### src/rtl/seg7_scanner.sv
// seg7_scanner: time-multiplexes a 2x2 result frame (four patterns plus
// four sign flags) onto a single 7-segment display as sign, digit and gap
// phases. New frames loaded mid-scan wait in a pending buffer and are
// swapped in only at the frame boundary, so a frame is never shown torn.
module seg7_scanner #(
    parameter int DWELL = 16,
    parameter int GAP   = 4
) (
    input  logic       clk,
    input  logic       rst,
    input  logic       load,
    input  logic [6:0] seg1,
    input  logic [6:0] seg2,
    input  logic [6:0] seg3,
    input  logic [6:0] seg4,
    input  logic       neg1,
    input  logic       neg2,
    input  logic       neg3,
    input  logic       neg4,
    output logic [6:0] segments,
    output logic       dp,
    output logic [1:0] digit_idx,
    output logic       busy,
    output logic       pending,
    output logic       frame_done
);

    typedef enum logic [1:0] {
        ST_IDLE,
        ST_SIGN,
        ST_DIGIT,
        ST_GAP
    } stateT;

    localparam logic [15:0] DWELL_LOAD = 16'(DWELL - 1);
    localparam logic [15:0] GAP_LOAD   = 16'(GAP - 1);
    localparam logic [6:0]  MINUS      = 7'b1000000;

    stateT       state, stateNext;
    logic [1:0]  idx, idxNext;
    logic [15:0] cnt, cntNext;
    // Each element occupies one byte: bit 7 = sign, bits 6:0 = pattern.
    logic [31:0] activeBuf, activeNext;
    logic [31:0] pendingBuf, pendingBufNext;
    logic        pendingNext;
    logic [31:0] loadWord;
    logic        phaseEnd;
    logic        frameEnd;
    logic [6:0]  segNext;
    logic        dpNext;
    logic        frameDoneNext;

    assign loadWord = {neg4, seg4, neg3, seg3, neg2, seg2, neg1, seg1};
    assign phaseEnd = (cnt == 16'd0);
    assign frameEnd = (state == ST_GAP) && (idx == 2'd3) && phaseEnd;

    // Next-state, buffer management and the registered-output look-ahead.
    always_comb begin
        stateNext      = state;
        idxNext        = idx;
        cntNext        = (cnt == 16'd0) ? cnt : cnt - 16'd1;
        activeNext     = activeBuf;
        pendingBufNext = pendingBuf;
        pendingNext    = pending;

        case (state)
            ST_IDLE: begin
                if (load) begin
                    activeNext = loadWord;
                    idxNext    = 2'd0;
                    cntNext    = DWELL_LOAD;
                    stateNext  = loadWord[7] ? ST_SIGN : ST_DIGIT;
                end
            end
            ST_SIGN: begin
                if (phaseEnd) begin
                    stateNext = ST_DIGIT;
                    cntNext   = DWELL_LOAD;
                end
            end
            ST_DIGIT: begin
                if (phaseEnd) begin
                    stateNext = ST_GAP;
                    cntNext   = GAP_LOAD;
                end
            end
            ST_GAP: begin
                if (phaseEnd) begin
                    if (idx != 2'd3) begin
                        idxNext   = idx + 2'd1;
                        stateNext = activeBuf[{idxNext, 3'b111}] ? ST_SIGN : ST_DIGIT;
                    end else begin
                        // A load landing exactly on the boundary wins over
                        // whatever was pending and goes straight to active.
                        if (load) begin
                            activeNext  = loadWord;
                            pendingNext = 1'b0;
                        end else if (pending) begin
                            activeNext  = pendingBuf;
                            pendingNext = 1'b0;
                        end
                        idxNext   = 2'd0;
                        stateNext = activeNext[7] ? ST_SIGN : ST_DIGIT;
                    end
                    cntNext = (stateNext == ST_GAP) ? GAP_LOAD : DWELL_LOAD;
                end
            end
            default: begin
                stateNext = ST_IDLE;
            end
        endcase

        if (load && (state != ST_IDLE) && !frameEnd) begin
            pendingBufNext = loadWord;
            pendingNext    = 1'b1;
        end

        segNext = 7'd0;
        case (stateNext)
            ST_SIGN:  segNext = MINUS;
            ST_DIGIT: segNext = activeNext[{idxNext, 3'b000} +: 7];
            default:  segNext = 7'd0;
        endcase
        dpNext        = (stateNext == ST_DIGIT) && (idxNext == 2'd3);
        frameDoneNext = (stateNext == ST_GAP) && (idxNext == 2'd3) && (cntNext == 16'd0);
    end

    // State, buffers and all outputs update together on the rising edge.
    always_ff @(posedge clk or posedge rst) begin
        if (rst) begin
            state      <= ST_IDLE;
            idx        <= 2'd0;
            cnt        <= 16'd0;
            activeBuf  <= 32'd0;
            pendingBuf <= 32'd0;
            pending    <= 1'b0;
            segments   <= 7'd0;
            dp         <= 1'b0;
            digit_idx  <= 2'd0;
            busy       <= 1'b0;
            frame_done <= 1'b0;
        end else begin
            state      <= stateNext;
            idx        <= idxNext;
            cnt        <= cntNext;
            activeBuf  <= activeNext;
            pendingBuf <= pendingBufNext;
            pending    <= pendingNext;
            segments   <= segNext;
            dp         <= dpNext;
            digit_idx  <= idxNext;
            busy       <= (stateNext != ST_IDLE);
            frame_done <= frameDoneNext;
        end
    end

endmodule

### config.mk
export PLATFORM = asap7
export DESIGN_NAME = seg7_scanner
export DESIGN_NICKNAME = d
export VERILOG_FILES = /design/src/rtl/seg7_scanner.sv
export SDC_FILE = /design/constraint.sdc
export NUM_CORES = 1
export LEC_CHECK = 0
export ABC_AREA = 1
export BUFFER_PORTS_ARGS = -buffer_cell BUFx2_ASAP7_75t_R
export CAP_MARGIN = 40
export CORE_MARGIN = 1
export CORE_UTILIZATION = 23
export CORNER = WC
export DETAILED_ROUTE_END_ITERATION = 8
export SYNTH_ARGS = -nofsm -noshare
export SYNTH_HDL_FRONTEND = slang
export SYNTH_SLANG_ARGS = --single-unit
### constraint.sdc
# times in ps, capacitances in fF
create_clock -name clk -period 681 [get_ports clk]
set_clock_uncertainty 5 [all_clocks]
set_input_delay 68.1 -clock clk [delete_from_list [all_inputs] [get_ports clk]]
set_output_delay 68.1 -clock clk [all_outputs]
set_load 2 [all_outputs]
======== Word-level counts from Yosys, hierarchy flattened ========
Cells that the tools add are included.
word-level totals
  memories ................................ 0
  bits in read-only memories .............. 0
  register bits ........................... 95
  latch bits .............................. 0
  bits in writable memories ............... 0
  output and inout port bits .............. 13
cells by class
  add/subtract/negate cells ............... 2
  mux-type cells .......................... 38
  bitwise gates (word level) .............. 0
  magnitude comparators ................... 1
  div/mod/pow operators ................... 0
  multipliers ............................. 0
  shift operators ......................... 1
  reduce and logical (&&, ||, !) cells .... 16
  equal/unequal tests ..................... 11
operator list
  cell                                                                   number
  32-bit two-way mux                                                     8
  16-bit two-way mux                                                     5
  16-bit one-hot mux with 4 select lines                                 1
  32-bit one-hot mux with 2 select lines                                 1
  16-bit zero test                                                       2
  32-bit by 6-bit indexed part select with 7-bit output                  1
  2-bit two-way mux                                                      13
  16-bit by 1-bit subtractor with 16-bit output (second input constant)  1
  2-bit == test (second input constant)                                  7
  7-bit one-hot mux with 2 select lines                                  1
  2-bit one-hot mux with 4 select lines                                  1
  2-bit nonzero test                                                     4
  1-bit logical AND                                                      7
  5-bit by 6-bit < comparator with 1-bit output (second input constant)  1
  1-bit two-way mux                                                      5
  2-bit by 1-bit == test with 1-bit output (second input constant)       2
  4-bit two-way mux                                                      1
  2-bit one-hot mux with 2 select lines                                  1
  3-bit AND reduction                                                    1
  2-bit by 1-bit adder with 2-bit output (second input constant)         1
  1-bit binary-select mux with 2-bit select                              1
  2-bit zero test                                                        1
  2-bit by 1-bit != test with 1-bit output (second input constant)       1
  2-bit != test (second input constant)                                  1
  1-bit zero test                                                        1

======== Depth between registers and ports, before layout ========
  word-level depth ........................ 15
  mapped depth ............................ 13
  gate-level depth less buffers ........... 12

======== Least setup slack after synthesis ========
OpenSTA, ideal clock, no wires.
  path kind ............................... reg2reg
  start ................................... reg cnt[1]
  end ..................................... reg segments[5]
  data required time ...................... 637.2 ps
  stages on the path, launching flop included .. 14
  data arrival time ....................... 521.0 ps
  path slack .............................. 116.2 ps
  path through ............................ DFFASRHQNx1 -> NAND2x2 -> NOR2x2 -> NAND2x2 -> NOR2x2 -> INVx1 -> OAI21x1 -> OAI21x1 -> BUFx6f -> INVx2 -> BUFx4f -> NAND2x1 -> NAND2x1 -> AOI21x1
on the way
  cells in the longest elaborated chain, start to end .. 5
RTL lines
  item                                                                           RTL line  RTL
  start, declared                                                                41        logic [15:0] cnt, cntNext;
  start signal, assigned                                                         145       cnt <= cntNext;
  16-bit zero test (*)                                                           54        assign phaseEnd = (cnt == 16'd0);
  32-bit two-way mux (tied with other cells)                                     88        if (phaseEnd) begin
  32-bit one-hot mux with 2 select lines (tied with other cells)                 66        case (state)
  32-bit by 6-bit indexed part select with 7-bit output (tied with other cells)  121       ST_DIGIT: segNext = activeNext[{idxNext, 3'b000} +: 7];
  7-bit one-hot mux with 2 select lines (*)                                      119       case (stateNext)
  named net segNext[5]                                                           49        logic [6:0] segNext;
  end signal, assigned                                                           149       segments <= segNext;
  end, declared                                                                  20        output logic [6:0] segments,
The timed path passes the listed nets; every way through them passes the cells marked *.
A chain may end at the register's enable or synchronous reset.

======== Worst setup path after layout ========
  start ................................... reg cnt[1]
  end ..................................... reg frame_done
on the way
  cells in the longest elaborated chain, start to end .. 6
RTL lines
  item                                                                               RTL line  RTL
  16-bit by 1-bit subtractor with 16-bit output or 16-bit zero test (tied branches)  61, 54
  16-bit two-way mux (tied with other cells)                                         61        cntNext = (cnt == 16'd0) ? cnt : cnt - 16'd1;
  16-bit two-way mux (tied with other cells)                                         88
  16-bit one-hot mux with 4 select lines or 2-bit == test (tied branches)            66, 125
  16-bit zero test or 1-bit logical AND (tied branches)                              125       frameDoneNext = (stateNext == ST_GAP) && (idxNext == 2'd3) && (cntNext == 16'd0);
  1-bit logical AND (*)                                                              125
  named net frameDoneNext                                                            51        logic frameDoneNext;
  end signal, assigned                                                               153       frame_done <= frameDoneNext;
  end, declared                                                                      25        output logic frame_done
Marked as above.

==> reports/qor.yml <==
synth:
  share_of_async_settable_or_async_resettable_flops_after_synthesis_pct: 100
  synth_top_area_share_pct: 41.6
  post_synth_inst_count: 633
  synthFlopType: "DFFASRHQNx1_ASAP7_75t_R"
  synthDistinctLibCells: 37
  synth.area.top_cells: "DFFASRHQNx1_ASAP7_75t_R (42%), NOR2x1_ASAP7_75t_R (9.2%), AO21x1_ASAP7_75t_R (8.1%)"
  post_synth_most_frequent_cells: "DFFASRHQNx1_ASAP7_75t_R (95), NOR2x1_ASAP7_75t_R (91), INVx1_ASAP7_75t_R (86)"
  post_synth.cell_area_avg_um2: 0.137
  yosys_register_bits: 95
  yosys_warnings: 1
  yosys.cell_count.top_type: "DFFASRHQNx1_ASAP7_75t_R"
  synth_area_leader_cell: "DFFASRHQNx1_ASAP7_75t_R"
  synth.cell_area_um2: 86.6
  synth-seq-area-share_pct: 41.6
die:
  die_h_um: 21.4
  die-area_um2: 458
  io-pin-count: 48
  chipWidth_um: 21.4
  rows: 71
  initial_core_utilization_pct: 23.4
  core_area_um2: 371
worst_setup_path:
  timing.critical_path.required_ps: 746
  worst_ep_arrival_time_ps: 690
  critPathLaunchType: "register"
  reg2reg_slack_ps: 56
  cp_max_fo: 16
  setup_cp_type: "register to register"
  endpoint_kind: "register"
sta:
  final_worst_path_setup_slack_ps: 56.3
  rsz0062_at_grt: "no"
  setup_tns_ps: 0
  period_minus_slack_ps: 625
  maximum_frequency_from_static_timing_analysis_mhz: 1600
  final.period_utilization_pct: 91.7
  final.hold.worst_slack_ps: 6.37
  setup_failing_eps_final: 0
  report.final.hold_viol_count: 0
  remaining_max_slew_budget_at_the_tightest_pin_pct: 23.4
  slew_viols_final: 0
  tightest_slew_ps: 245
power:
  max-vdd-ir-drop_uv: 709
  clock_power_share_pct: 35.2
  cellLeakagePower_nw: 980
  power.total_w: 0.000217
  power.net_switching_w: 0.0000710
  cellInternalPower_w: 0.000145
  seqPwrFrac_pct: 49.3
  switching_share_pct: 32.7
  power_per_cell_area_mw_per_mm2: 2190
  combinationalPowerShare_pct: 15.4
cells_and_area:
  final_core_utilization_pct: 26.8
  nNetsFinal: 824
  layout-drive-gt1-share_pct: 18.9
  antenna_cells: 0
  layout-area-overhead-vs-synth_pct: 14.6
clocking:
  clock_latency_ps: 103
  postCtsSetupRepairBufs: 0
  tritoncts.num_buffers: 9
  cts-hold-fix-buffers: 32
  cts_max_path_buffers: 2
  cts_tree: "done"
  clkSinkCount: 95
  clk_pin_slew_worst_paths_ps: 47
  h-tree-depth: 3
  postCtsResizedCells: 0
  cell_at_the_root_of_the_clock_tree: "BUFx4_ASAP7_75t_R"
routing:
  detail_route.iter0.violations: 144
  routed_wl_mm: 1.76
  remaining_drc_errors: 0
  drtPass1Iterations: 4
  route.antenna.remaining_nets: 0
  total_number_of_vias: 5880
  post_drt_wl_per_cell_um: 1.88
  vias_per_cell: 6.28
grt:
  via_count_of_the_first_global_routing_pass: 5482
  grt_start_max_net_pins: 80
  grt_pass1_wl_mm: 2.82
  grtUsageTotal_pct: 4.78
  grt.overflow.total: 0
place:
  detailedPlacementHpwl_mm: 1.22
  placement.setup.worst_slack_ps: 65.3
  gp_routability_congestion: 0.521
  portBuffers: 47
hold_path:
  timing.hold.worst.class: "input port to async pin"
outcome:
  run_status: "finished clean"
run:
  cap_violations: 0
## critical path: stages, from the launching register on
cell and delay, ps:
DFFASRHQNx1_ASAP7_75t_R 124, NAND2x2_ASAP7_75t_R 48, NOR2x2_ASAP7_75t_R 45, NAND2x2_ASAP7_75t_R 43, NOR2x2_ASAP7_75t_R 40, INVx1_ASAP7_75t_R 38, OAI21x1_ASAP7_75t_R 33, OAI21x1_ASAP7_75t_R 32
BUFx3_ASAP7_75t_R 74, NAND2x1_ASAP7_75t_R 39, NOR3x1_ASAP7_75t_R 26, NAND3x1_ASAP7_75t_R 22, NOR3x1_ASAP7_75t_R 22
## layout by cell type (no fill, tap or decap), types with 7 or more instances in the layout
master,n
BUFx4_ASAP7_75t_R,9
NOR2x1_ASAP7_75t_R,91
AOI22x1_ASAP7_75t_R,23
NOR3x1_ASAP7_75t_R,9
AO22x1_ASAP7_75t_R,25
OAI21x1_ASAP7_75t_R,49
NAND2x1_ASAP7_75t_R,49
AND2x2_ASAP7_75t_R,18
DFFASRHQNx1_ASAP7_75t_R,95
INVx1_ASAP7_75t_R,85
NAND3x1_ASAP7_75t_R,7
BUFx2_ASAP7_75t_R,84
AOI21x1_ASAP7_75t_R,18
TIEHIx1_ASAP7_75t_R,95
AO21x1_ASAP7_75t_R,80
## sequential cells by signal (all words and copies together), names as in the netlist, 2 cells and up
register and cells:
activeBuf 32, cnt 16, idx 2, pendingBuf 32, segments 7, state 2
## cells by family (layout without fill, tap and decap cells)
group,count (synthesis),in the layout,synth area share [%]
XOR/XNOR,1,1,0.185
AND/OR/NAND/NOR,200,200,22.2
buffers and inverters,126,193,9.17
flip-flops,95,95,41.6
AO/OA/AOI/OAI,210,210,26.8
other,1,95,0.0505
## layout make-up
cell class,instances,area (µm²)
Fill cell,1704,271
Multi-Input combinational cell,411,42.6
Sequential cell,95,36.0
Timing Repair Buffer,89,6.68
Tie cell,95,4.16
Tap cell,142,4.14
Inverter,88,3.92
Clock buffer,10,1.09
Clock inverter,6,0.642
## power groups by stage
stage               registers [W]  logic [W]  clock network, W
CTS                      0.000107  0.0000337         0.0000782
finish                   0.000107  0.0000335         0.0000766
detailed placement       0.000110  0.0000310                 0
global placement         0.000110  0.0000308                 0
global route             0.000107  0.0000360         0.0000819
floorplan                0.000111  0.0000254                 0
## per-stage QoR
step / cells / cell area [µm²]
final: 936 / 99.3
after global routing: 936 / 99.3
after CTS: 936 / 99.3
after detailed placement: 888 / 95.2
after global placement: 888 / 95.2
after floorplan: 727 / 90.7
## metal layers
layer | share of wire (%) | wire [µm] | global-route usage (%) | up-vias
M1 | - | - | - | 2291
M2 | 43 | 749 | 11.4 | 3343
M3 | 49 | 861 | 9.56 | 212
M4 | 6.4 | 112 | 1.39 | 29
M5 | 2.0 | 35 | 0.974 | 3
M6 | 0 | 0 | 0 | 2
M7 | 0 | 0 | 0 | -
## final timing paths
kind / startpoint / end / depth (start not counted)
hold / removal: rst / cnt[8]$_DFF_PP0_ / 2
setup / recovery: cnt[1]$_DFF_PP0_ / frame_done$_DFF_PP0_ / 12
setup reg to reg: cnt[1]$_DFF_PP0_ / frame_done$_DFF_PP0_ / 12
max in group asynchronous: rst / activeBuf[0]$_DFF_PP0_ / 3
min in group clk: seg3[2] / pendingBuf[18]$_DFFE_PP0P_ / 3
hold reg to reg: activeBuf[25]$_DFF_PP0_ / activeBuf[25]$_DFF_PP0_ / 1
No activity file was read; power rests on OpenSTA's default activity.
